===== src/rtl/seq_det_pkg.sv =====
// seq_det_pkg: types and defaults shared by the bit serializer
// and the downstream serial sequence detector.
package seq_det_pkg;

    localparam int DEF_DATA_W = 8;
    localparam int DEF_DEPTH  = 4;

    // Serializer shifter states.
    typedef enum logic [1:0] {
        IDLE,
        SHIFT,
        PARITY
    } ser_state_t;

    // Sequence detector states (1011 pattern).
    typedef enum logic [2:0] {
        S_NONE,
        S_1,
        S_10,
        S_101,
        S_1011
    } state_t;

    // Pointer width with one extra wrap bit.
    function automatic int ptr_w(input int depth);
        return $clog2(depth) + 1;
    endfunction

endpackage


===== src/rtl/ser_fifo.sv =====
// ser_fifo: synchronous FIFO feeding the serializer shifter.
// Ports: clk, reset_i (sync, active-low), push_i/din_i, pop_i, dout_o, full_o, empty_o.
module ser_fifo
    import seq_det_pkg::*;
#(
    parameter int DATA_W = DEF_DATA_W,
    parameter int DEPTH  = DEF_DEPTH
) (
    input  logic              clk,
    input  logic              reset_i,
    input  logic              push_i,
    input  logic [DATA_W-1:0] din_i,
    input  logic              pop_i,
    output logic [DATA_W-1:0] dout_o,
    output logic              full_o,
    output logic              empty_o
);

    localparam int AW = $clog2(DEPTH);
    localparam int PW = ptr_w(DEPTH);

    logic [DATA_W-1:0] mem_q [DEPTH];
    logic [PW-1:0]     wptr_q;
    logic [PW-1:0]     wptr_d;
    logic [PW-1:0]     rptr_q;
    logic [PW-1:0]     rptr_d;
    logic              do_push;
    logic              do_pop;

    // Same index, different wrap bit: full.
    assign full_o  = (wptr_q[AW] != rptr_q[AW]) &&
                     (wptr_q[AW-1:0] == rptr_q[AW-1:0]);
    assign empty_o = (wptr_q == rptr_q);

    // A full FIFO refuses a push even if a pop happens this cycle.
    assign do_push = push_i && !full_o;
    assign do_pop  = pop_i && !empty_o;

    assign wptr_d = wptr_q + {{(PW-1){1'b0}}, do_push};
    assign rptr_d = rptr_q + {{(PW-1){1'b0}}, do_pop};

    assign dout_o = mem_q[rptr_q[AW-1:0]];

    always_ff @(posedge clk) begin
        if (!reset_i) begin
            wptr_q <= '0;
            rptr_q <= '0;
        end else begin
            wptr_q <= wptr_d;
            rptr_q <= rptr_d;
        end
    end

    always_ff @(posedge clk) begin
        if (do_push) begin
            mem_q[wptr_q[AW-1:0]] <= din_i;
        end
    end

endmodule


===== src/rtl/bit_serializer.sv =====
// bit_serializer: buffers parallel words and emits them one bit per clock.
// Ports: clk, reset_i (sync, active-low), data_i/valid_i/ready_o handshake,
//        bit_o/bit_valid_o serial stream, frame_start_o, busy_o.
// Optional: define BIT_SERIALIZER_PARITY_EN to append an even-parity bit per word.
module bit_serializer
    import seq_det_pkg::*;
#(
    parameter int DATA_W    = DEF_DATA_W,
    parameter int DEPTH     = DEF_DEPTH,
    parameter bit MSB_FIRST = 1'b1
) (
    input  logic              clk,
    input  logic              reset_i,
    input  logic [DATA_W-1:0] data_i,
    input  logic              valid_i,
    output logic              ready_o,
    output logic              bit_o,
    output logic              bit_valid_o,
    output logic              frame_start_o,
    output logic              busy_o
);

    localparam int            CW      = $clog2(DATA_W);
    localparam logic [CW-1:0] CNT_TOP = CW'(DATA_W - 1);

    ser_state_t        state_q;
    logic [DATA_W-1:0] sh_q;
    logic [CW-1:0]     cnt_q;
    logic              bit_q;
    logic              bv_q;
    logic              fs_q;
    logic              busy_q;
`ifdef BIT_SERIALIZER_PARITY_EN
    logic              par_q;
`endif

    logic              fifo_full;
    logic              fifo_empty;
    logic [DATA_W-1:0] fifo_dout;
    logic              load_d;
    logic              head;
    logic [DATA_W-1:0] sh_d;
    logic              last;

    ser_fifo #(
        .DATA_W (DATA_W),
        .DEPTH  (DEPTH)
    ) u_fifo (
        .clk     (clk),
        .reset_i (reset_i),
        .push_i  (valid_i),
        .din_i   (data_i),
        .pop_i   (load_d),
        .dout_o  (fifo_dout),
        .full_o  (fifo_full),
        .empty_o (fifo_empty)
    );

    assign ready_o = !fifo_full;
    assign last    = (cnt_q == '0);

    always_comb begin
        if (MSB_FIRST) begin
            head = sh_q[DATA_W-1];
            sh_d = {sh_q[DATA_W-2:0], 1'b0};
        end else begin
            head = sh_q[0];
            sh_d = {1'b0, sh_q[DATA_W-1:1]};
        end
    end

    // Pop/reload points: idle, end of word (or parity slot).
    always_comb begin
        load_d = 1'b0;
        unique case (state_q)
            IDLE:    load_d = !fifo_empty;
`ifdef BIT_SERIALIZER_PARITY_EN
            SHIFT:   load_d = 1'b0;
            PARITY:  load_d = !fifo_empty;
`else
            SHIFT:   load_d = last && !fifo_empty;
`endif
            default: load_d = 1'b0;
        endcase
    end

    always_ff @(posedge clk) begin
        if (!reset_i) begin
            state_q <= IDLE;
            sh_q    <= '0;
            cnt_q   <= '0;
            bit_q   <= 1'b0;
            bv_q    <= 1'b0;
            fs_q    <= 1'b0;
            busy_q  <= 1'b0;
`ifdef BIT_SERIALIZER_PARITY_EN
            par_q   <= 1'b0;
`endif
        end else begin
            bit_q  <= 1'b0;
            bv_q   <= 1'b0;
            fs_q   <= 1'b0;
            busy_q <= (state_q != IDLE) || !fifo_empty;
            unique case (state_q)
                IDLE: begin
                    state_q <= IDLE;
                end
                SHIFT: begin
                    bit_q <= head;
                    bv_q  <= 1'b1;
                    fs_q  <= (cnt_q == CNT_TOP);
                    sh_q  <= sh_d;
                    cnt_q <= cnt_q - CW'(1);
                    if (last) begin
`ifdef BIT_SERIALIZER_PARITY_EN
                        state_q <= PARITY;
`else
                        state_q <= IDLE;
`endif
                    end
                end
`ifdef BIT_SERIALIZER_PARITY_EN
                PARITY: begin
                    bit_q   <= par_q;
                    bv_q    <= 1'b1;
                    state_q <= IDLE;
                end
`endif
                default: begin
                    state_q <= IDLE;
                end
            endcase
            // Reload overrides the end-of-word exit for zero-gap chaining.
            if (load_d) begin
                sh_q    <= fifo_dout;
                cnt_q   <= CNT_TOP;
                state_q <= SHIFT;
`ifdef BIT_SERIALIZER_PARITY_EN
                par_q   <= ^fifo_dout;
`endif
            end
        end
    end

    assign bit_o         = bit_q;
    assign bit_valid_o   = bv_q;
    assign frame_start_o = fs_q;
    assign busy_o        = busy_q;

endmodule

===== config.mk =====
export PLATFORM = ihp-sg13g2
export DESIGN_NAME = bit_serializer
export DESIGN_NICKNAME = d
export VERILOG_FILES = /design/src/rtl/seq_det_pkg.sv /design/src/rtl/ser_fifo.sv /design/src/rtl/bit_serializer.sv
export SDC_FILE = /design/constraint.sdc
export NUM_CORES = 1
export LEC_CHECK = 0
export BUFFER_PORTS_ARGS = -buffer_cell sg13g2_buf_2
export CAP_MARGIN = 0
export CORE_UTILIZATION = 40
export CTS_CLUSTER_DIAMETER = 60
export DETAILED_ROUTE_END_ITERATION = 8
export HOLD_SLACK_MARGIN = 0.08
export PLACE_DENSITY = 0.66
export SYNTH_ARGS = -nofsm -noshare
export SYNTH_HDL_FRONTEND = slang
export SYNTH_SLANG_ARGS = --single-unit

===== constraint.sdc =====
create_clock -name clk -period 1.6 [get_ports clk]
set_input_delay 0.32 -clock clk [delete_from_list [all_inputs] [get_ports clk]]
set_output_delay 0.32 -clock clk [all_outputs]
set_load 0.005 [all_outputs]

Word level (Yosys, flattened, before mapping):

Memory sizes are Yosys's and may differ from the RTL's. A register that Yosys moved wholly into a read port is not among the register bits.
Index checks and enable logic that the tools add are counted.

* add/sub/neg operators: 3
* multiply operators: 0
* divide/modulo/power cells: 0
* $lt $le $gt $ge: 0
* equal/unequal tests: 5
* shift-type cells: 0
* mux-type cells: 12
* bitwise operators: 0
* reductions and logical operators: 11

Operator list (count)
* $mux W8: 2
* $add A3 B1 Y3: 2
* $mux W1: 6
* $mux W3: 2
* $logic_and A1 B1 Y1: 4
* $eq A3 B3 Y1: 1
* $eq A3 B3 Y1 const B: 1
* $logic_not A3 Y1: 1
* $ne A3 B2 Y1 const B: 1
* $sub A3 B1 Y3 const B: 1
* $eq A2 B2 Y1: 1
* $logic_not A1 Y1: 2
* $logic_not A2 Y1: 1
* $mux W2: 1
* $pmux W1 S2: 1
* $reduce_and A2 Y1: 1
* $reduce_bool A2 Y1: 1
* $logic_or A1 B1 Y1: 1
* $ne A1 B1 Y1: 1

* flip-flop bits (word level): 22
* latch bits: 0
* RAM bits: 32
* memory bits (read-only): 0
* word-level logic and storage cells: 41
* memories: 1

Memory list
* u_fifo.mem_q: words 4, width 8, read ports 1, clocked after memory_dff 1, wr ports 1, RTL line ser_fifo.sv:22 `logic [DATA_W-1:0] mem_q [DEPTH];`

Longest topological paths before layout:

Gate-level depths: netlist (run 1).

* depth after elaboration: 7
* gate-level depth with buffers: 7
* gate-level depth less buffers: 5

Modules after synthesis:

Synthesis (run 1) repeated with hierarchy kept, for this count alone.

* cell total of the unflattened synthesis: 214
* area total of the unflattened synthesis: 4935.1 um2

By module, submodules not included
* ser_fifo: instances 1, cells an instance 117, area an instance 3164.3 um2, seq. area each 1861.6 um2
* bit_serializer: instances 1, cells an instance 97, area an instance 1770.8 um2, seq. area each 783.8 um2

Worst setup path after synthesis (run 1):

Ideal clock, no wire load.

* kind: reg2reg
* from: register u_fifo.wptr_q[1]
* to: memory u_fifo.mem_q[1][0] (netlist name)
* setup time: 0.122 ns
* arrival time: 0.983 ns
* data required time: 1.478 ns
* setup slack: 0.495 ns
* stages on the path, launching flop included: 6
* clock period less this slack: 1.105 ns
* path through: dfrbpq_1 -> buf_8 -> xor2_1 -> nor3_2 -> nor3_2 -> mux2_1

* word-level cells in the longest chain between the ends: 6

Ends and longest elaborated chain
* from (decl): RTL line ser_fifo.sv:23 `logic [PW-1:0] wptr_q;`
* from (signal assigned): RTL line ser_fifo.sv:49 `wptr_q <= wptr_d;`
* $eq A2 B2 Y1: RTL line ser_fifo.sv:32 `(wptr_q[AW-1:0] == rptr_q[AW-1:0]);`
* $logic_and A1 B1 Y1: RTL line ser_fifo.sv:31 `assign full_o = (wptr_q[AW] != rptr_q[AW]) &&`
* $logic_not A1 Y1: RTL line ser_fifo.sv:36 `assign do_push = push_i && !full_o;`
* $logic_and A1 B1 Y1: RTL line ser_fifo.sv:36
* $mux W1: RTL line ser_fifo.sv:55 `if (do_push) begin`
* $mux W1 (implied by the code): RTL line ser_fifo.sv:56 `mem_q[wptr_q[AW-1:0]] <= din_i;`
* to (decl): RTL line ser_fifo.sv:22

Parallel ways exist; a longest one is shown, timed or not.

Final worst setup path (run 1):

* from: register u_fifo.rptr_q[0]
* to: memory u_fifo.mem_q[2][4] (netlist name)

* word-level cells in the longest chain between the ends: 6

Ends and longest elaborated chain
* from (decl): RTL line ser_fifo.sv:25 `logic [PW-1:0] rptr_q;`
* from (signal assigned): RTL line ser_fifo.sv:50 `rptr_q <= rptr_d;`
* $eq A2 B2 Y1: RTL line ser_fifo.sv:32
* $logic_and A1 B1 Y1: RTL line ser_fifo.sv:31
* $logic_not A1 Y1: RTL line ser_fifo.sv:36
* $logic_and A1 B1 Y1: RTL line ser_fifo.sv:36
* $mux W1: RTL line ser_fifo.sv:55
* $mux W1 (implied by the code): RTL line ser_fifo.sv:56

Every way passes these cells.

==> run metrics, run 1 <==
CP Capture Type flip-flop; ant diodes 0; CP Data Arrival Time between 1.5 and 2 ns; Net count, final slightly above 300; Critical-path top delay cell nand4_1; Residual DRC 0; drt first-iter violations 60; FF+latch count, synth 54; synth unique cells 28; Starting Density ~41%; Port Buf Inserts 15; Syn Inst Count between 200 and 250; CTS tree done; ratio of cells with drive above 1 in the final layout between 10% and 20%; placed cell count roughly 280; max-slew violation count 0; outcome finished, final reports clean; num rows 28; hold crit path type flip-flop to flip-flop; max-fanout violation count 0; routed vias approximately 1.7k; clock buffer depth 2; first-pass GRT wire length 11100 um; placed wire-length estimate between 5000 and 6000 um; antenna violations before repair 0; Root Driver buf_4; # IOs 16; Layout area overhead 13.7%; DIE HEIGHT around 140 um; worst-skew pair later-pin latency 0.23 ns; Synth Cell Area 0.00478 mm^2; CP max FO 8; Die Wd around 140 um; worst path cell trace xor2_1 > nor3_2 > inv_4 > nand4_1 > mux2_1; Crit path required time 1.71 ns; DR WL/cell about 23 um; total power roughly 4 mW; Initial DRT Pass Iterations 4; CORE AREA roughly 0.012 mm^2; H-tree depth 3; final WL between 6000 and 7000 um; post-DR vias/cell 5.78; maximum vdd drop approximately 0.0070 V; relative slew slack a little over two thirds; Max Cap Viol 0; Post-Layout Inst Area roughly 0.0054 mm^2; setup TNS 0 ns; Clock Sinks 54; startpoint types flip-flop; number of global-route vias before repair between 1.5k and 2k; cts hold-fix bufs 0; Die ar. roughly 0.021 mm^2; Slew @ Worst Pin 0.735 ns; largest net degree at the start of global routing 9; Hold Violations, Final 0; pwr/cell area 734 mW/mm^2; Worst-path clk slew 0.05 ns; Placed Area about 0.0053 mm^2; final critical-path required period around 1.5 ns; Leak Pwr 404 nW; RSZ-0062 raised after global routing false; Post-CTS Setup Inserts 0; total global routing track utilization under 10%; CP max stage delay approximately 0.58 ns; critical path class flip-flop to flip-flop; TAP cells 0; fin util between 40% and 50%; post-CTS resize count 0; Mean Syn Cell Area around 23 um^2; Synth Warn # 1; Post-DRT Antenna Nets 0; Max Freq slightly below 700 MHz; Clock Skews slightly above 0.004 ns; register area share after synthesis a little under three fifths; Remaining Overflow, GRT 0; fin crit share 92.3%; CTS Buf Count 9; Post-Layout Cell Count between 200 and 300; final setup vio count 0; Placer Congestion roughly 0.47
[worst max-delay path, delay by kind of cell, from the launching register on]
kind	cells	cell delay, ns
flip-flops	1	0.20
AND/OR/NAND/NOR	2	0.67
XOR/XNOR	1	0.19
multiplexers	1	0.26
buffers and inverters	1	0.03
[cells in the mapped netlist]
cell / instances / area, um^2
xnor2_1: 3 / 43.5
and4_1: 9 / 131
a21oi_1: 8 / 72.6
inv_4: 1 / 10.9
nor3_2: 3 / 49.0
nand2b_1: 1 / 9.07
a221oi_1: 9 / 131
buf_8: 2 / 47.2
nor2_1: 8 / 58.1
nor3_1: 8 / 72.6
mux4_1: 8 / 305
tiehi: 1 / 7.26
mux2_1: 34 / 617
nand3b_1: 1 / 12.7
buf_1: 8 / 58.1
and2_1: 4 / 36.3
nor2b_1: 2 / 18.1
a21o_1: 1 / 12.7
nand3_1: 5 / 45.4
inv_1: 4 / 21.8
buf_4: 2 / 29.0
o21ai_1: 5 / 45.4
xor2_1: 4 / 58.1
dfrbpq_1: 54 / 2650
nand2_1: 8 / 58.1
buf_2: 4 / 36.3
or3_1: 8 / 102
nand4_1: 4 / 43.5
[routing by layer]
metal | up-vias | routed length, um | GRT usage (%)
Metal1 | 940 | - | -
Metal2 | 751 | 3660 | 11.2
Metal3 | 8 | 3070 | 7.65
Metal4 | 0 | 37 | 0
Metal5 | - | 0 | 0
[state kept, by name, indices dropped and copies added (netlist names)]
name,flops
cnt_q,3
bit_o,1
u_fifo.mem_q,32
u_fifo.wptr_q,3
busy_o,1
state_q,1
sh_q,8
frame_start_o,1
u_fifo.rptr_q,3
bit_valid_o,1
[stage by stage]
| step | setup WS [ns] | hold WS (ns) |
|---|---|---|
| finish | 0.122 | 0.282 |
| global route | 0.00886 | 0.289 |
| global placement | 0.0773 | 0.265 |
| detailed placement | 0.0854 | 0.275 |
| floorplan | 0.495 | 0.253 |
| CTS | 0.0663 | 0.289 |
[cell usage in the layout (no fill, tap or decap), drive strengths merged, types with 8 or more instances in the layout]
| master | Yosys | layout |
|---|---|---|
| tiehi | 1 | 54 |
| buf | 16 | 46 |
| a21oi | 8 | 8 |
| and4 | 9 | 9 |
| mux2 | 34 | 34 |
| nor2 | 8 | 8 |
| mux4 | 8 | 8 |
| a221oi | 9 | 9 |
| nand2 | 8 | 8 |
| nor3 | 11 | 11 |
| dfrbpq | 54 | 54 |
| or3 | 8 | 8 |
[path summary, 6_finish.rpt]
kind         cells after the start                        start  slack (ns)                            to
min                              1         sh_q[7]$_SDFFE_PN0P_        0.28              bit_o$_SDFF_PN0_
max reg2reg                      5  u_fifo.rptr_q[0]$_SDFF_PN0_        0.12  u_fifo.mem_q[2][4]$_DFFE_PP_
min reg2reg                      1         sh_q[7]$_SDFFE_PN0P_        0.28              bit_o$_SDFF_PN0_
max                              5  u_fifo.rptr_q[0]$_SDFF_PN0_        0.12  u_fifo.mem_q[2][4]$_DFFE_PP_
[layout make-up]
class | count | area [um^2]
Fill cell | 671 | 6100
Sequential cell | 54 | 2650
Multi-Input combinational cell | 133 | 1920
Tie cell | 54 | 392
Timing Repair Buffer | 37 | 299
Clock buffer | 9 | 131
Inverter | 5 | 32.7
Clock inverter | 2 | 10.9
[logic make-up after synthesis]
logic type / after synthesis / synth area share (%)
xor gates and xnor gates: 7 / 2.13
AOI/OAI and AO/OA: 23 / 5.47
and+or+nand+nor: 61 / 13.3
other: 1 / 0.152
DFF: 54 / 55.4
buffers and inverters: 21 / 4.26
muxes: 42 / 19.3
[power breakdown]
group	total (mW)	switching [mW]	internal (mW)
sequential	2.51	0.147	2.37
combinational	0.983	0.467	0.516
clock	0.489	0.277	0.211
No activity file was read; power rests on OpenSTA's default activity.
==> inputs of run 2 (changes only) <==
--- a/config.mk
+++ b/config.mk
@@ -6,12 +6,13 @@
 export NUM_CORES = 1
 export LEC_CHECK = 0
 export BUFFER_PORTS_ARGS = -buffer_cell sg13g2_buf_2
-export CAP_MARGIN = 0
+export CAP_MARGIN = 20
+export CORE_MARGIN = 25
 export CORE_UTILIZATION = 40
 export CTS_CLUSTER_DIAMETER = 60
 export DETAILED_ROUTE_END_ITERATION = 8
 export HOLD_SLACK_MARGIN = 0.08
-export PLACE_DENSITY = 0.66
+export PLACE_DENSITY = 0.57
 export SYNTH_ARGS = -nofsm -noshare
 export SYNTH_HDL_FRONTEND = slang
 export SYNTH_SLANG_ARGS = --single-unit
==> run 2 against run 1 <==
  * Global-route usage fell by 0.33 points
  * Sequential share of layout area fell by 0.13 points
  * First-iteration DRC count is 110% higher
  * Clock-buffer cell count did not move
  * Combinational power about the same
  * Wire length increased by 8.3%
==> run metrics, run 2 (synthesis results as in run 1) <==
Fillers a little under 700; Flop pwr share a little over 60%; DR top layer Metal4; Critical-path top delay cell nand4_1; Post-CTS Setup Inserts 0; clock power share roughly an eighth; Layout area overhead 14.0%; ratio of cells with drive above 1 in the final layout around a tenth; CTS Buf Count 9; DR WL/cell about 25 um; flip-flop and latch area 0.00265 mm^2; relative slew slack between 70% and 80%; Post-Layout Cell Count roughly 300; power share of the combinational group between 20% and 30%; post-DR vias/cell between 5 and 6; startpoint types flip-flop; CP max FO 8; critical path class flip-flop to flip-flop; DIE HEIGHT around 160 um; worst-skew pair later-pin latency about 0.24 ns; CORE AREA between 0.01 and 0.015 mm^2; total global routing track utilization roughly 4.3%; final setup vio count 0; Remaining Overflow, GRT 0; Slew @ Worst Pin between 0.7 and 0.8 ns; final WL approximately 7300 um; total power roughly 4 mW; WL Metal3 about 3400 um; worst path cell trace xnor2_1 > nor3_2 > inv_4 > nand4_1 > mux2_1; H-tree depth 3; Net count, final between 300 and 400; cell family with most CP delay simple AND/OR/NAND/NOR gates; Worst-path clk slew roughly 0.050 ns; antenna violations before repair 0; Crit path required time approximately 1.7 ns; Root Driver buf_4; placed cell count 285; setup TNS 0 ns; Placed Area around 0.0053 mm^2; Leak Pwr around 400 nW; number of flip-flops in the largest register 32; TAP cells 0; hold crit path type flip-flop to flip-flop; sw power a little over 0.9 mW; fin crit share around nine tenths; Initial DRT Pass Iterations 5; # IOs 16; cell internal pwr between 3 and 4 mW; outcome finished, final reports clean; final critical-path required period about 1.5 ns; clock buffer depth 2; Post-Layout Inst Area between 0.005 and 0.006 mm^2; most frequent cells in the layout dfrbpq_1 (54), tiehi (54), mux2_1 (34); Residual DRC 0; Starting Density 41.6%; pwr/cell area approximately 740 mW/mm^2; num rows 28; CP Capture Type flip-flop; Metal4 WL about 30 um; number of global-route vias before repair about 1.9k; cts hold-fix bufs 0; CP max stage delay 0.58 ns; post-CTS resize count 0; routed vias about 1.7k; largest net degree at the start of global routing 9; RSZ-0062 raised after global routing false; Hold Violations, Final 0; Max Cap Viol 0; Post-DRT Antenna Nets 0; ant diodes 0; Die Wd about 160 um; drt first-iter violations approximately 130; CP Data Arrival Time between 1.5 and 2 ns; Clock Sinks 54; max-fanout violation count 0; Die ar. approximately 0.025 mm^2; multi-input logic area ~0.0019 mm^2; first-pass GRT wire length between 10000 and 15000 um; max-slew violation count 0; routed length on Metal2 slightly below 4000 um; CTS tree done; Clock Skews roughly 0.0061 ns; Max Freq just under 700 MHz; Placer Congestion 0.445; Port Buf Inserts 15; switching share of power a little under a quarter; placed wire-length estimate ~5400 um; Worst Path Buf+Inv 1; maximum vdd drop between 0.005 and 0.006 V
run 2: cell types whose count changed in the layout (fill, tap and decap cells not counted):
cell | previous run | this run
buf_1 | 20 | 22
run 2: per-stage QoR:
stage | setup slack, ns | hold slack, ns | utilization, %
floorplan | 0.495 | 0.253 | -
global placement | 0.118 | 0.268 | 46.2
detailed placement | 0.105 | 0.269 | 46.2
CTS | 0.0758 | 0.277 | 47.4
global route | 0.00378 | 0.260 | 47.4
finish | 0.141 | 0.276 | 47.4
run 2: layout make-up:
class / count / area share, %
clock buffer: 9 / 2.40
clock inverter: 2 / 0.200
inverter: 5 / 0.600
multi-input combinational: 133 / 35.3
sequential: 54 / 48.6
tie: 54 / 7.20
timing repair buffer: 39 / 5.76
run 2: worst paths after layout:
| path | slack, ns | endpoint | start | cells after the start |
|---|---|---|---|---|
| min | 0.28 | bit_o$_SDFF_PN0_ | sh_q[7]$_SDFFE_PN0P_ | 1 |
| min reg2reg | 0.28 | bit_o$_SDFF_PN0_ | sh_q[7]$_SDFFE_PN0P_ | 1 |
| max reg2reg | 0.14 | u_fifo.mem_q[2][1]$_DFFE_PP_ | u_fifo.rptr_q[2]$_SDFF_PN0_ | 5 |
| max | 0.14 | u_fifo.mem_q[2][1]$_DFFE_PP_ | u_fifo.rptr_q[2]$_SDFF_PN0_ | 5 |
run 2: power groups by stage:
stage / clock network [mW] / registers (mW) / logic [mW]
global route: 0.579 / 2.54 / 1.13
finish: 0.502 / 2.50 / 1.01
floorplan: 0 / 2.49 / 0.810
CTS: 0.525 / 2.51 / 1.02
detailed placement: 0 / 2.54 / 1.02
global placement: 0 / 2.53 / 1.01
run 2: metal layers:
layer	vias to the layer above	GRT usage, %
Metal2	752	10.7
Metal1	943	-
Metal5	-	0
Metal4	0	0
Metal3	15	6.82
==> inputs of run 3 (changes only) <==
--- a/config.mk
+++ b/config.mk
@@ -7,12 +7,14 @@
 export LEC_CHECK = 0
 export BUFFER_PORTS_ARGS = -buffer_cell sg13g2_buf_2
 export CAP_MARGIN = 20
+export CELL_PAD_IN_SITES_DETAIL_PLACEMENT = 0
+export CELL_PAD_IN_SITES_GLOBAL_PLACEMENT = 1
 export CORE_MARGIN = 25
 export CORE_UTILIZATION = 40
 export CTS_CLUSTER_DIAMETER = 60
 export DETAILED_ROUTE_END_ITERATION = 8
 export HOLD_SLACK_MARGIN = 0.08
-export PLACE_DENSITY = 0.57
+export PLACE_DENSITY = 0.65
 export SYNTH_ARGS = -nofsm -noshare
 export SYNTH_HDL_FRONTEND = slang
 export SYNTH_SLANG_ARGS = --single-unit
==> run 3 against run 2 <==
  * Wire length fell by 2.8%
  * Critical endpoint is now u_fifo.mem_q[2][4]$_DFFE_PP_
  * Combinational power about the same
  * Critical path type unchanged
  * Sequential share of layout area about the same
  * Global-route usage decreased by 0.18 points
  * Critical path depth did not move
  * Clock-buffer cell count is the same
  * Register-to-register slack about the same
  * Total power down 0.26%
  * Core utilization about the same
  * Via count up 0.82%
  * Non-clock buffer count is 1 lower
==> run metrics, run 3 (synthesis results as in run 1) <==
GR Util Metal4 0%; Die ar. about 0.025 mm^2; Placer Congestion between 0.4 and 0.5; placed wire-length estimate around 5300 um; switching share of power ~23%; worst-skew pair later-pin latency 0.24 ns; CP Data Arrival Time 1.58 ns; max-fanout violation count 0; GR peak layer Metal2; pwr/cell area between 700 and 800 mW/mm^2; clock power share between 10 and 15%; outcome finished, final reports clean; Clock Sinks 54; most frequent cells in the layout dfrbpq_1 (54), tiehi (54), mux2_1 (34); CTS tree done; Leak Pwr roughly 400 nW; Max Freq a little under 700 MHz; H-tree depth 3; Worst-path clk slew 0.05 ns; Fillers 684; setup TNS 0 ns; number of flip-flops in the largest register 32; Starting Density about 42%; hold crit path type primary input to flip-flop; Root Driver buf_4; drt first-iter violations 66; final setup vio count 0; Flop pwr share a little over three fifths; # IOs 16; largest net degree at the start of global routing 9; post-DR vias/cell between 5 and 6; relative slew slack between 70% and 80%; cts hold-fix bufs 0; final critical-path required period ~1.5 ns; DIE HEIGHT approximately 160 um; GRT Metal3 Usage under 10%; fin crit share 91.3%; total power ~4 mW; Post-DRT Antenna Nets 0; Remaining Overflow, GRT 0; setup slack after layout approximately 0.14 ns; antenna violations before repair 0; total global routing track utilization under 10%; maximum vdd drop ~0.0050 V; Residual DRC 0; Layout area overhead 14.1%; TAP cells 0; number of global-route vias before repair roughly 1.9k; num rows 28; Hold Violations, Final 0; Slew @ Worst Pin approximately 0.70 ns; pre-CTS setup slack about 0.09 ns; CTS Buf Count 9; Crit path required time around 1.7 ns; Die Wd about 160 um; critical path class flip-flop to flip-flop; Net count, final between 300 and 400; DR WL/cell roughly 24 um; CORE AREA ~0.011 mm^2; CP Capture Type flip-flop; Hold WS about 0.29 ns; Max Cap Viol 0; final WL 7130 um; routed vias 1724; RSZ-0062 raised after global routing false; first-pass GRT wire length 11700 um; ant diodes 0; max-slew violation count 0; Metal2 Usage GRT about a tenth; power share of the combinational group between 20% and 30%; cell internal pwr between 3 and 4 mW; Initial DRT Pass Iterations 4; CP max FO 8; Port Buf Inserts 15; Clock Skews 0.00452 ns; fin util between 40% and 50%; ratio of cells with drive above 1 in the final layout 10.8%; clock buffer depth 2; startpoint types flip-flop; sw power about 0.9 mW
## run 3: cell count changes in the layout (fill, tap and decap cells not counted), sizes merged
| cell | before | now |
|---|---|---|
| buf | 48 | 47 |
## run 3: layout make-up
type                            instances  area, um^2  share of cell area (%)
Sequential cell                        54        2650                    48.6
Inverter                                5        32.7                   0.600
Clock buffer                            9         131                    2.40
Timing Repair Buffer                   38         316                    5.80
Clock inverter                          2        10.9                   0.200
Multi-Input combinational cell        133        1920                    35.2
Tie cell                               54         392                    7.20
## run 3: power groups by stage
| stage | clock network, mW | logic (mW) | registers, mW |
|---|---|---|---|
| CTS | 0.527 | 1.01 | 2.51 |
| global placement | 0 | 1.00 | 2.54 |
| detailed placement | 0 | 1.01 | 2.54 |
| floorplan | 0 | 0.810 | 2.49 |
| global route | 0.575 | 1.11 | 2.54 |
| finish | 0.503 | 0.999 | 2.51 |
## run 3: timing repair
item / 4_1_cts / 5_1_grt
setup endpoints to repair: 0 / 11
setup buffers: 0 / 1
gates resized for setup: 0 / 0
## run 3: final timing paths
kind	cells after the start	slack, ns	to	from
setup / recovery	5	0.14	u_fifo.mem_q[2][4]$_DFFE_PP_	u_fifo.rptr_q[2]$_SDFF_PN0_
hold / removal	2	0.29	u_fifo.mem_q[2][0]$_DFFE_PP_	data_i[0]
setup reg to reg	5	0.14	u_fifo.mem_q[2][4]$_DFFE_PP_	u_fifo.rptr_q[2]$_SDFF_PN0_
hold reg to reg	1	0.29	bit_o$_SDFF_PN0_	sh_q[7]$_SDFFE_PN0P_
## run 3: worst max-delay path: stages, from the launching register on
cell	delay [ns]
dfrbpq_1	0.23
xnor2_1	0.15
nor3_2	0.10
inv_4	0.05
nand4_1	0.56
mux2_1	0.25
## run 3: per-layer routing
metal,share of wire (%),wire (um)
Metal2,52,3740
Metal3,47,3350
Metal4,0.56,40
Metal5,0,0
## run 3: metrics by stage
| step | area, um^2 | instances |
|---|---|---|
| after CTS | 5430 | 294 |
| after global routing | 5450 | 295 |
| after global placement | 5290 | 283 |
| final | 5450 | 295 |
| after floorplan | 5160 | 262 |
| after detailed placement | 5290 | 283 |
